===== config.mk =====
export PLATFORM = asap7
export DESIGN_NAME = fetch_stage
export DESIGN_NICKNAME = d
export VERILOG_FILES = /design/src/rtl/fetch_stage_pkg.sv /design/src/rtl/fetch_queue.sv /design/src/rtl/fetch_stage.sv
export SDC_FILE = /design/constraint.sdc
export NUM_CORES = 1
export LEC_CHECK = 0
export ABC_CLOCK_PERIOD_IN_PS = 460
export BUFFER_PORTS_ARGS = -buffer_cell BUFx3_ASAP7_75t_R
export CAP_MARGIN = 30
export CELL_PAD_IN_SITES_DETAIL_PLACEMENT = 1
export CELL_PAD_IN_SITES_GLOBAL_PLACEMENT = 1
export CORE_ASPECT_RATIO = 1.2
export CORE_UTILIZATION = 35
export CORNER = BC
export DETAILED_ROUTE_END_ITERATION = 10
export GPL_ROUTABILITY_DRIVEN = 0
export GPL_TIMING_DRIVEN = 0
export PLACE_DENSITY_LB_ADDON = 0.1
export SLEW_MARGIN = 0
export SYNTH_ARGS = -nofsm -noshare
export SYNTH_HDL_FRONTEND = slang
export SYNTH_HIERARCHICAL = 1
export SYNTH_MINIMUM_KEEP_SIZE = 0
export SYNTH_SLANG_ARGS = --single-unit

===== constraint.sdc =====
# times in ps, capacitances in fF
create_clock -name clk -period 460 [get_ports clk]
set_input_delay 46 -clock clk [delete_from_list [all_inputs] [get_ports clk]]
set_output_delay 46 -clock clk [all_outputs]
set_load 5 [all_outputs]

===== src/rtl/fetch_stage_pkg.sv =====
// Shared widths, reset PC and the fetch-to-decode bundle layout.
package fetch_stage_pkg;

  localparam int unsigned DBITS      = 32;
  localparam int unsigned INST_BITS  = 32;
  localparam int unsigned BHR_BITS   = 8;
  localparam int unsigned INSTSIZE   = 4;
  localparam logic [DBITS-1:0] START_PC = 32'h0000_0100;

  localparam int unsigned ENTRY_BITS = INST_BITS + DBITS + BHR_BITS;
  localparam int unsigned FE_DE_BITS = 1 + ENTRY_BITS;

  // One buffered instruction with the PC and history it was fetched under.
  typedef struct packed {
    logic [INST_BITS-1:0] inst;
    logic [DBITS-1:0]     pc;
    logic [BHR_BITS-1:0]  bhr;
  } fe_entry_t;

  typedef struct packed {
    logic      valid;
    fe_entry_t entry;
  } fe_to_de_t;

endpackage


===== src/rtl/fetch_queue.sv =====
// Two-entry instruction FIFO; entry 0 is always the head presented to decode.
module fetch_queue
  import fetch_stage_pkg::*;
(
  input  logic                  clk_i,
  input  logic                  rst_ni,
  input  logic                  clear_i,
  input  logic                  push_i,
  input  logic [ENTRY_BITS-1:0] push_data_i,
  input  logic                  pop_i,
  output logic [1:0]            count_o,
  output logic [ENTRY_BITS-1:0] head_o
);

  logic [ENTRY_BITS-1:0] ent0_q, ent0_d;
  logic [ENTRY_BITS-1:0] ent1_q, ent1_d;
  logic [1:0]            count_q, count_d;
  logic                  do_pop;

  assign do_pop = pop_i && (count_q != 2'd0);

  // Pop shifts entry 1 forward; push lands in the first slot left free after the pop.
  always_comb begin
    ent0_d  = ent0_q;
    ent1_d  = ent1_q;
    count_d = count_q;
    if (clear_i) begin
      count_d = 2'd0;
    end else begin
      if (do_pop) begin
        ent0_d  = ent1_q;
        count_d = count_q - 2'd1;
      end
      if (push_i) begin
        if (count_d == 2'd0) begin
          ent0_d = push_data_i;
        end else begin
          ent1_d = push_data_i;
        end
        count_d = count_d + 2'd1;
      end
    end
  end

  // Storage and occupancy registers.
  always_ff @(posedge clk_i or negedge rst_ni) begin
    if (!rst_ni) begin
      ent0_q  <= '0;
      ent1_q  <= '0;
      count_q <= 2'd0;
    end else begin
      ent0_q  <= ent0_d;
      ent1_q  <= ent1_d;
      count_q <= count_d;
    end
  end

  assign count_o = count_q;
  assign head_o  = ent0_q;

  // Upstream issue gating must never let a push land on a full queue.
  a_no_overflow: assert property (@(posedge clk_i) disable iff (!rst_ni)
    !(push_i && !clear_i && !do_pop && count_q == 2'd2));

endmodule


===== src/rtl/fetch_stage.sv =====
// Fetch stage: owns the fetch PC, issues 1-cycle imem reads, buffers results for decode.
module fetch_stage
  import fetch_stage_pkg::*;
(
  input  logic                 clk,
  input  logic                 reset,
  output logic [DBITS-1:0]     fe_pc,
  input  logic                 bp_flush,
  input  logic [DBITS-1:0]     bp_new_pc,
  input  logic [BHR_BITS-1:0]  bp_bhr,
  output logic                 imem_req,
  output logic [DBITS-1:0]     imem_addr,
  input  logic [INST_BITS-1:0] imem_rdata,
  input  logic                 de_stall,
  output logic                 fe_valid,
  output logic [INST_BITS-1:0] fe_inst,
  output logic [DBITS-1:0]     fe_inst_pc,
  output logic [BHR_BITS-1:0]  fe_inst_bhr
);

  logic [DBITS-1:0]      pc_q, pc_d;
  logic                  inflight_q, inflight_d;
  logic [DBITS-1:0]      tag_pc_q, tag_pc_d;
  logic [BHR_BITS-1:0]   tag_bhr_q, tag_bhr_d;
  logic [1:0]            count;
  logic [2:0]            occ;
  logic                  pop, push, issue;
  logic [ENTRY_BITS-1:0] head_raw, push_raw;
  fe_entry_t             push_entry;
  fe_to_de_t             de_out;

  assign pop = (count != 2'd0) && !de_stall;
  // Slots committed after this edge: buffered + pending response - departing head.
  assign occ   = {1'b0, count} + {2'b0, inflight_q} - {2'b0, pop};
  assign issue = reset && !bp_flush && (occ < 3'd2);
  // A flush squashes the response arriving in the same cycle.
  assign push  = inflight_q && !bp_flush;

  assign push_entry = '{inst: imem_rdata, pc: tag_pc_q, bhr: tag_bhr_q};
  assign push_raw   = push_entry;

  // Next PC, in-flight flag and request tag; flush overrides issue.
  always_comb begin
    pc_d       = pc_q;
    inflight_d = 1'b0;
    tag_pc_d   = tag_pc_q;
    tag_bhr_d  = tag_bhr_q;
    if (bp_flush) begin
      pc_d = bp_new_pc;
    end else if (issue) begin
      pc_d       = bp_new_pc;
      inflight_d = 1'b1;
      tag_pc_d   = pc_q;
      tag_bhr_d  = bp_bhr;
    end
  end

  // PC, in-flight and tag state.
  always_ff @(posedge clk or negedge reset) begin
    if (!reset) begin
      pc_q       <= START_PC;
      inflight_q <= 1'b0;
      tag_pc_q   <= '0;
      tag_bhr_q  <= '0;
    end else begin
      pc_q       <= pc_d;
      inflight_q <= inflight_d;
      tag_pc_q   <= tag_pc_d;
      tag_bhr_q  <= tag_bhr_d;
    end
  end

  fetch_queue u_queue (
    .clk_i       (clk),
    .rst_ni      (reset),
    .clear_i     (bp_flush),
    .push_i      (push),
    .push_data_i (push_raw),
    .pop_i       (pop),
    .count_o     (count),
    .head_o      (head_raw)
  );

  // Decode-facing bundle straight from the registered queue head.
  always_comb begin
    de_out       = '0;
    de_out.valid = (count != 2'd0);
    de_out.entry = fe_entry_t'(head_raw);
  end

  assign fe_pc       = pc_q;
  assign imem_req    = issue;
  assign imem_addr   = pc_q;
  assign fe_valid    = de_out.valid;
  assign fe_inst     = de_out.entry.inst;
  assign fe_inst_pc  = de_out.entry.pc;
  assign fe_inst_bhr = de_out.entry.bhr;

endmodule


==> summary.md, run 1 <==
| Metric | Value |
|---|---|
| Routed vias | `10,592` |
| Via-per-instance ratio | `6.23` |
| Final setup viols | `0` |
| Drt first-iter violations | `202` |
| First-pass GRT wire length | `5.63 mm` |
| Routed Antenna Nets | `0` |
| Syn_area_per_cell | `0.152 µm²` |
| GR Overflow Total | `0` |
| Launch point of the worst path | `u_queue/count_o[1]` |
| Leak | `98.6 nW` |
| Seq/Total Area, Yosys | `0.537` |
| PortBufs | `213` |
| Worst setup path class | `reg2out` |
| Row Count | `84` |
| Multi-input logic area | `54.5 µm²` |
| Filler cells | `2,835` |
| Worst rel slew slack | `0.493` |
| Fin. max-slew vios | `0` |
| Register area | `83.0 µm²` |
| Post-route setup slack | `149 ps` |
| Synth unique cells | `24` |
| Share of the synthesized area in the top cell type | `0.537` |
| Largest area contributor in the netlist | `DFFASRHQNx1` |
| Peak supply drop | `2.86 mV` |
| Worst R2R Start | `u_queue/count_o[1]` |
| Maxcap violations | `0` |
| Die W | `21.2 µm` |
| CP endpoint kind | `output pin` |
| PwrDens | `11,200 mW/mm²` |
| Number of buffers created by CTS | `13` |
| Net Sw Frac | `0.338` |
| Max incr delay on CP | `43 ps` |
| Synth warn | `33` |
| Post-layout nets | `1,603` |
| Drt wl/cell | `2.10 µm` |
| Failing checks | `hold timing` |
| Flop and latch count out of synthesis | `219` |
| Total global-route track usage | `0.0814` |
| Area growth syn-to-layout | `27.9%` |
| Pin count of the biggest net entering global routing | `86` |
| Diodes inserted | `0` |
| CTS tree | `done` |
| Clock skew | `5.86 ps` |
| CTS Buffer Depth | `3` |
| Most used flip-flop cell after synthesis | `DFFASRHQNx1` |
| Reg clk slew, reported paths | `15 ps` |
| Minimum clock period after layout | `311 ps` |
| Area contributors post-synth | `DFFASRHQNx1 54%, OAI22x1 6.8%, AO21x1 6.1%` |
| Fin util | `0.456` |
| Status | `finished, violations left` |
| Comb power frac | `0.316` |
| P_int | `0.00147 W` |
| DR DRC count | `0` |
| Worst slew pin tran | `162 ps` |
| Mapped cell area | `155 µm²` |
| Net Sw Power | `0.000748 W` |
| CP startpoint kind | `flop` |
| Required @ worst endpoint | `414 ps` |
| Fmax | `3.21 GHz` |
| Hpwl dp | `2.66 mm` |
| Core area | `434 µm²` |
| Critical path data arrival time | `265 ps` |
| Worst skew pair latency | `62 ps` |
| Postcts setup bufs | `0` |
| H-tree levels | `1` |
| Starting Density | `0.357` |
| CP Max Fanout | `10` |
| Hold WS | `-1.67 ps` |
| Clock Power Share | `0.237` |
| Path category of the worst min-delay check | `in2async` |
| RSZ-0062 raised after global routing | `false` |
| Final worst-path cycle share | `0.677` |
| Ys async rst share | `1.00` |
| I/O Pins | `214` |
| Total Routed Length | `3.57 mm` |
| Endpoints failing hold | `1` |
| Sequential share of power | `0.447` |
| DP Worst Slack | `163 ps` |
| Vias in the first global route | `10,550` |
| DIE AREA | `530 µm²` |
| Drt pass-1 iters | `4` |
| CTS sink cnt | `219` |
| Slowest cell on crit path | `DFFASRHQNx1` |
| Share of layout cells above drive strength 1 | `0.347` |
| Worst path cell trace | `BUFx6f -> INVx1 -> AOI21x1 -> AOI21x1 -> OR3x2 -> BUFx6f -> INVx1 -> BUFx3` |
| Root Buffer | `BUFx8` |
| Die Height | `25.0 µm` |
| Synth Instances | `1,016` |
-- power groups by stage --
stage | clock, W | combinational, W | sequential, W
5_1_grt | 0.000556 | 0.000734 | 0.00100
6_report | 0.000524 | 0.000701 | 0.000990
3_3_place_gp | 0 | 0.000687 | 0.00101
4_1_cts | 0.000537 | 0.000708 | 0.000992
2_1_floorplan | 0 | 0.000480 | 0.000988
3_5_place_dp | 0 | 0.000693 | 0.00101
-- sequential cells by signal, indices dropped and copies added (netlist names) --
register / count
u_queue/ent1_q: 72
tag_pc_q: 32
fe_pc: 32
tag_bhr_q: 8
inflight_q: 1
u_queue/head_o: 72
u_queue/count_o: 2
-- path summary, 6_finish.rpt --
kind,end,slack [ps],depth (start not counted)
max,imem_req,149,8
max in group asynchronous,u_queue/ent1_q[3],342,2
max reg2reg,u_queue/ent1_q[9],186,10
min,fe_pc[22],-2,1
min reg2reg,u_queue/head_o[50],39,1
min in group clk,fe_pc[23],6,3
-- layer usage --
layer  wire length, µm  track usage
M7                   0            0
M6                   0            0
M5                  96       0.0154
M4                 245       0.0261
M3                1800        0.176
M2                1420        0.178
-- layout by cell type (no fill, tap or decap) --
| cell type | count |
|---|---|
| BUFx12 | 2 |
| NOR2x1 | 72 |
| OA21x2 | 74 |
| BUFx8 | 5 |
| TIEHIx1 | 219 |
| OR3x2 | 1 |
| OA211x2 | 33 |
| AND2x2 | 4 |
| OR4x1 | 1 |
| BUFx16f | 12 |
| BUFx12f | 8 |
| INVx1 | 155 |
| NAND2x1 | 76 |
| AO21x2 | 9 |
| BUFx3 | 223 |
| OR3x1 | 1 |
| AO21x1 | 107 |
| DFFASRHQNx1 | 219 |
| OR2x2 | 2 |
| BUFx5 | 1 |
| OAI21x1 | 1 |
| AOI211x1 | 1 |
| BUFx2 | 150 |
| BUFx6f | 6 |
| INVx4 | 1 |
| OAI22x1 | 72 |
| XNOR2x2 | 1 |
| AOI21x1 | 34 |
| AND4x1 | 41 |
-- critical path: cells and delay by family (launching register included) --
family | cells | cell delay [ps]
compound gates | 2 | 34
simple gates | 1 | 39
buf+inv | 5 | 83
flops | 1 | 43
-- layout make-up --
cell class,count,area share
flip-flops and latches,219,0.420
plain buffers,110,0.0513
multi-input cells,530,0.276
repair buffers,279,0.121
tie cells,219,0.0485
clock inverters,1,0.000443
well taps,168,0.0248
clock buffers,18,0.0234
inverters,155,0.0343
-- synthesized netlist by cell type, types with 2 or more instances --
cell / instances
BUFx2: 85
AO21x2: 9
INVx1: 155
BUFx12f: 8
DFFASRHQNx1: 219
TIEHIx1: 2
BUFx3: 11
OAI22x1: 72
AO21x1: 107
AND4x1: 41
AND2x2: 4
BUFx6f: 6
OA21x2: 74
OA211x2: 33
OR2x2: 2
NOR2x1: 72
NAND2x1: 76
AOI21x1: 34
-- metrics by stage --
stage	total power (W)	setup TNS, ps	instances	area [µm²]
after global placement	0.00170	-12.1	1614	188
after floorplan	0.00147	0	1233	164
after detailed placement	0.00170	0	1616	188
after CTS	0.00224	0	1699	198
after global routing	0.00229	0	1699	198
final	0.00221	0	1699	198
-- logic make-up after synthesis --
logic type | count (synthesis) | synth area share
DFF | 219 | 0.537
other | 2 | 0.000566
buffers and inverters | 265 | 0.109
xor gates and xnor gates | 1 | 0.00104
AOI/OAI and AO/OA | 331 | 0.236
and+or+nand+nor | 198 | 0.116
-- repair_timing --
item | in CTS | in global routing
endpoints found under the hold margin | 64 | 0
hold buffers | 64 | 0
resized for setup | 0 | 0
(Power assumes the default switching activity.)
==> run 2: changes to the inputs <==
ABC_AREA = 1   (was unset)
ABC_CLOCK_PERIOD_IN_PS = 280   (was 460)
clock period = 280 ps   (was 460 ps; I/O delays follow)
==> run 2 against run 1 <==
  * The run now ends clean
  * Cell count rose by 33%
  * Register-to-register slack got worse by 180 ps
  * Via count rose by 25%
  * Flip-flop and latch count did not move
  * Wire length rose by 24%
  * Worst setup slack got worse by 140 ps
  * Total power rose by 38%
  * Non-clock buffer count rose by 123
  * Clock skew rose by 1.6 ps
==> summary.md, run 2 <==
| Metric | Value |
|---|---|
| Diodes inserted | `0` |
| Slowest cell on crit path | `DFFASRHQNx1` |
| Worst slew pin tran | `165 ps` |
| Endpoints failing hold | `0` |
| Reg clk slew, reported paths | `14 ps` |
| Hold path startpoint | `imem_rdata[12]` |
| Share of the synthesized area in the top cell type | `0.430` |
| Fin util | `0.455` |
| Core area | `543 µm²` |
| CP startpoint kind | `flop` |
| Share of layout cells above drive strength 1 | `0.271` |
| Hpwl dp | `3.19 mm` |
| Cell with the most instances after synthesis | `INVx1` |
| Hold endpoint | `u_queue/ent1_q[52]` |
| Final setup viols | `0` |
| Clock skew | `7.49 ps` |
| WP buf/inv | `7` |
| Status | `complete, no violations` |
| CTS tree | `done` |
| Peak supply drop | `4.49 mV` |
| Row Count | `94` |
| Syn_area_per_cell | `0.134 µm²` |
| Root Buffer | `BUFx8` |
| Most used flip-flop cell after synthesis | `DFFASRHQNx1` |
| DP Worst Slack | `-21.9 ps` |
| DIE AREA | `650 µm²` |
| Die W | `23.4 µm` |
| Total Routed Length | `4.42 mm` |
| CP endpoint kind | `flop` |
| PwrDens | `12,400 mW/mm²` |
| Vias in the first global route | `13,429` |
| Worst path cell trace | `BUFx6f -> INVx2 -> INVx1 -> NAND2x1 -> AND2x2 -> BUFx2 -> OAI21x1 -> BUFx3 -> NAND2x2 -> BUFx6f -> BUFx2 -> NOR2x1 -> AO21x1` |
| Drt wl/cell | `1.96 µm` |
| Critical path data arrival time | `318 ps` |
| Total power | `0.00305 W` |
| Starting Density | `0.356` |
| H-tree levels | `1` |
| RSZ-0062 raised after global routing | `true` |
| Synth top cells by count | `310 x INVx1, 219 x DFFASRHQNx1, 218 x NOR2x1, 189 x OAI21x1, 130 x NAND2x1` |
| PortBufs | `213` |
| Area growth syn-to-layout | `27.9%` |
| GR Overflow Total | `0` |
| Worst R2R Start | `u_queue/count_o[1]` |
| Flop and latch count out of synthesis | `219` |
| Total Neg Setup Slack | `0 ps` |
| Fin. max-slew vios | `0` |
| First-pass GRT wire length | `7.00 mm` |
| Total global-route track usage | `0.0829` |
| CP top delay family | `buffers and inverters` |
| Worst skew pair latency | `66 ps` |
| DR DRC count | `0` |
| Most common cell after layout, fill and taps aside | `INVx1` |
| Max incr delay on CP | `43 ps` |
| Maxcap violations | `0` |
| Post-route setup slack | `8.94 ps` |
| CP Max Fanout | `10` |
| Routed vias | `13,209` |
| Ys async rst share | `1.00` |
| Via-per-instance ratio | `5.86` |
| Mapped cell area | `193 µm²` |
| Routed Antenna Nets | `0` |
| Area contributors post-synth | `DFFASRHQNx1 43%, OAI21x1 11%, NOR2x1 9.9%` |
| R2R Setup Slk | `9 ps` |
| CTS Buffer Depth | `3` |
| Drt pass-1 iters | `3` |
| Number of buffers created by CTS | `14` |
| Synth unique cells | `23` |
| Worst reg2reg endpoint | `u_queue/ent1_q[67]` |
| Synth warn | `33` |
| I/O Pins | `214` |
| Commonest non-fill, non-tap cells in the layout | `307 x INVx1, 244 x BUFx2, 237 x BUFx3` |
| Synth Instances | `1,444` |
| Seq/Total Area, Yosys | `0.430` |
| Final worst-path cycle share | `0.968` |
| WHS Path Cells | `5` |
| R2R depth | `13` |
| Worst rel slew slack | `0.484` |
| Path category of the worst min-delay check | `in2reg` |
| Crit path depth | `13` |
| Filler cells | `3,705` |
| Leak | `123 nW` |
| CTS sink cnt | `219` |
| Post-layout nets | `2,139` |
| Worst setup path class | `reg2reg` |
| Drt first-iter violations | `190` |
| Fmax | `3.69 GHz` |
| Largest area contributor in the netlist | `DFFASRHQNx1` |
| Die Height | `27.7 µm` |
| Required @ worst endpoint | `327 ps` |
| Minimum clock period after layout | `271 ps` |
| Pin count of the biggest net entering global routing | `72` |
[run 2: report_power, final]
group	total, W	internal, W	leakage (nW)	switching, W
Combinational	0.000982	0.000359	93.9	0.000623
Clock	0.000951	0.000525	5.26	0.000426
Sequential	0.00112	0.00106	23.7	0.0000549
[run 2: worst max path at each step]
stage	start	endpoint	slack (ps)
2_1_floorplan	u_queue/count_o[1]	u_queue/head_o[0]	6
4_1_cts	u_queue/count_o[0]	u_queue/head_o[35]	0.6
5_1_grt	u_queue/count_o[1]	u_queue/head_o[54]	-0.5
3_5_place_dp	u_queue/count_o[1]	u_queue/ent1_q[65]	-22
3_3_place_gp	reset	imem_req	-150
6_report	u_queue/count_o[1]	u_queue/ent1_q[67]	9
[run 2: what timing repair did]
action                                 in CTS  in global routing
setup buffers                              11                  0
hold buffers                              159                  0
setup endpoints to repair                 131                140
endpoints found under the hold margin     175                  0
gates resized for setup                     5                 26
pin swaps                                   4                  1
[run 2: stage by stage]
stage / hold WS [ps] / instance area (µm²) / instances
2_1_floorplan: 2.21 / 203 / 1661
3_3_place_gp: 37.6 / 227 / 2062
3_5_place_dp: 34.8 / 228 / 2065
4_1_cts: 2.46 / 246 / 2256
5_1_grt: 3.71 / 247 / 2256
6_report: 6.07 / 247 / 2256
[run 2: worst min-delay path: stages]
cell    delay [ps]
BUFx2           11
BUFx3           12
INVx1            9
NOR2x1           9
AO21x1          14
[run 2: kinds of logic (layout without fill, tap and decap cells)]
kind of cell,count (synthesis),in the layout,share of synthesized area
AOI/OAI and AO/OA,269,269,0.151
buffers and inverters,438,845,0.124
DFF,219,219,0.430
other,2,219,0.000453
and+or+nand+nor,516,516,0.294
[run 2: routing by layer]
metal	vias up	GRT usage	wire length, µm
M2	7341	0.183	1790
M5	0	0.0146	103
M6	0	0	0
M1	5332	-	-
M4	116	0.0190	242
M7	-	0	0
M3	420	0.185	2280
[run 2: area by class of cell]
class / count / area [µm²] / area share
multi-input combinational: 785 / 86.1 / 0.349
sequential: 219 / 83.0 / 0.336
timing repair buffer: 386 / 32.5 / 0.132
inverter: 312 / 13.7 / 0.0557
buffer: 126 / 11.0 / 0.0447
tie: 219 / 9.58 / 0.0388
tap: 188 / 5.48 / 0.0222
clock buffer: 20 / 5.26 / 0.0213
clock inverter: 1 / 0.102 / 0.000413
==> run 3: changes to the inputs <==
ABC_AREA = 0   (was 1)
==> run 3 against run 2 <==
  * Clock power fell by 9.3%
  * Die area decreased by 18%
  * Wire length fell by 17%
  * Fmax down 1.1%
  * Non-clock buffer count is 10 lower
  * Combinational power up 21%
  * Largest cell class is now flip-flops and latches
  * Via count down 15%
  * Final area is 17% lower
  * Highest routed layer unchanged
  * Flip-flop and latch count did not move
  * Sequential power increased by 46%
  * Critical path type is now in2out
  * Sequential share of layout area is 6.7 points higher
  * Register-to-register slack gained 5 ps
==> summary.md, run 3 (synthesis results as in run 1) <==
| Metric | Value |
|---|---|
| Status | `complete, no violations` |
| CP endpoint kind | `output pin` |
| M2 WL | `1.45 mm` |
| Clock Power Share | `0.234` |
| Root Buffer | `BUFx8` |
| Required @ worst endpoint | `252 ps` |
| Die Height | `25.0 µm` |
| WP buf/inv | `7` |
| Starting Density | `0.357` |
| Drt first-iter violations | `190` |
| Die W | `21.2 µm` |
| Placed inst area | `188 µm²` |
| Hold WS | `1.17 ps` |
| H-tree levels | `1` |
| Drt wl/cell | `2.03 µm` |
| Routed vias | `11,166` |
| Hpwl dp | `2.66 mm` |
| Max incr delay on CP | `41 ps` |
| M3 routed WL | `1.89 mm` |
| CTS Buffer Depth | `3` |
| Minimum clock period after layout | `274 ps` |
| Worst path cell trace | `BUFx2 -> BUFx2 -> BUFx5 -> INVx1 -> OR3x2 -> BUFx6f -> INVx2 -> BUFx3` |
| Final setup viols | `0` |
| Leak | `104 nW` |
| Via-per-instance ratio | `6.16` |
| Total power | `0.00368 W` |
| Pin count of the biggest net entering global routing | `78` |
| Final worst-path cycle share | `0.979` |
| Drt pass-1 iters | `4` |
| Worst rel slew slack | `0.498` |
| I/O Pins | `214` |
| Total Routed Length | `3.68 mm` |
| GR Overflow Total | `0` |
| Share of layout cells above drive strength 1 | `0.394` |
| Fin. max-slew vios | `0` |
| Peak supply drop | `4.64 mV` |
| Endpoints failing hold | `0` |
| Sequential share of power | `0.442` |
| Comb power frac | `0.323` |
| CTS tree | `done` |
| Number of buffers created by CTS | `13` |
| Net Sw Frac | `0.337` |
| CP Max Fanout | `77` |
| Row Count | `84` |
| Routed Antenna Nets | `0` |
| P_int | `0.00244 W` |
| Fmax | `3.65 GHz` |
| Maxcap violations | `0` |
| Slowest cell on crit path | `INVx1` |
| Total global-route track usage | `0.0842` |
| RSZ-0062 raised after global routing | `false` |
| Path category of the worst min-delay check | `in2async` |
| Reg clk slew, reported paths | `15 ps` |
| Clock skew | `5.85 ps` |
| CP top delay family | `buffers and inverters` |
| Worst setup path class | `in2out` |
| Area growth syn-to-layout | `33.2%` |
| Worst slew pin tran | `161 ps` |
| DIE AREA | `530 µm²` |
| Fin util | `0.475` |
| PortBufs | `213` |
| Most common cell after layout, fill and taps aside | `BUFx2` |
| CP startpoint kind | `primary input` |
| Post-Layout Inst Area | `206 µm²` |
| Diodes inserted | `0` |
| Uppermost routed layer | `M5` |
| CTS sink cnt | `219` |
| First-pass GRT wire length | `5.84 mm` |
| Net Sw Power | `0.00124 W` |
| Core area | `434 µm²` |
| DR DRC count | `0` |
| Worst skew pair latency | `62 ps` |
| R2R Setup Slk | `14 ps` |
| Post-layout nets | `1,716` |
| Vias in the first global route | `11,190` |
| PwrDens | `17,900 mW/mm²` |
| Worst path most repeated cell | `BUFx2` |
| Critical path data arrival time | `246 ps` |
| Commonest non-fill, non-tap cells in the layout | `261 x BUFx2, 225 x BUFx3, 219 x DFFASRHQNx1, 219 x TIEHIx1, 152 x INVx1` |
| DR WL M4 | `252 µm` |
## run 3: cell type report
class | count | area (µm²)
multi-input combinational | 530 | 54.5
tap | 168 | 4.90
fill | 2913 | 228
clock buffer | 18 | 4.62
inverter | 155 | 6.82
tie | 219 | 9.58
clock inverter | 1 | 0.0875
buffer | 110 | 10.1
timing repair buffer | 392 | 32.2
sequential | 219 | 83.0
## run 3: repair_timing
item | 4_1_cts | 5_1_grt
endpoints found under the hold margin | 181 | 6
endpoints found under the setup margin | 1 | 25
resized for setup | 0 | 3
hold buffers | 169 | 6
setup buffers | 2 | 0
pin swaps | 1 | 1
## run 3: metal layers
metal	global-route usage	vias up
M7	0	-
M6	0	0
M5	0.0139	0
M4	0.0261	85
M3	0.186	427
M2	0.182	6319
M1	-	4335
## run 3: final timing paths
check / from / endpoint / cells past startpoint
worst min-delay path: reset / u_queue/head_o[26] / 3
worst max-delay path: reset / imem_req / 8
worst min register to register: u_queue/head_o[55] / u_queue/head_o[55] / 1
max in group asynchronous: reset / u_queue/head_o[5] / 4
worst max register to register: u_queue/count_o[1] / u_queue/ent1_q[6] / 10
min in group clk: bp_new_pc[13] / fe_pc[13] / 4
## run 3: power groups by stage
stage	registers, W	logic, W	clock network (W)
after floorplan	0.00162	0.000789	0
after global placement	0.00166	0.00113	0
after detailed placement	0.00165	0.00114	0
after CTS	0.00163	0.00120	0.000882
after global routing	0.00164	0.00125	0.000913
final	0.00163	0.00119	0.000863
## run 3: tightest hold or removal path, delay by kind of cell
| kind | cells | cell delay, ps |
|---|---|---|
| buf+inv | 3 | 55 |
## run 3: metrics by stage
stage	setup slack (ps)	setup TNS, ps	instances
floorplan	28.1	0	1233
global placement	-156	-8280	1614
detailed placement	11.2	0	1616
CTS	0.387	0	1806
global route	0.798	0	1812
finish	5.88	0	1812
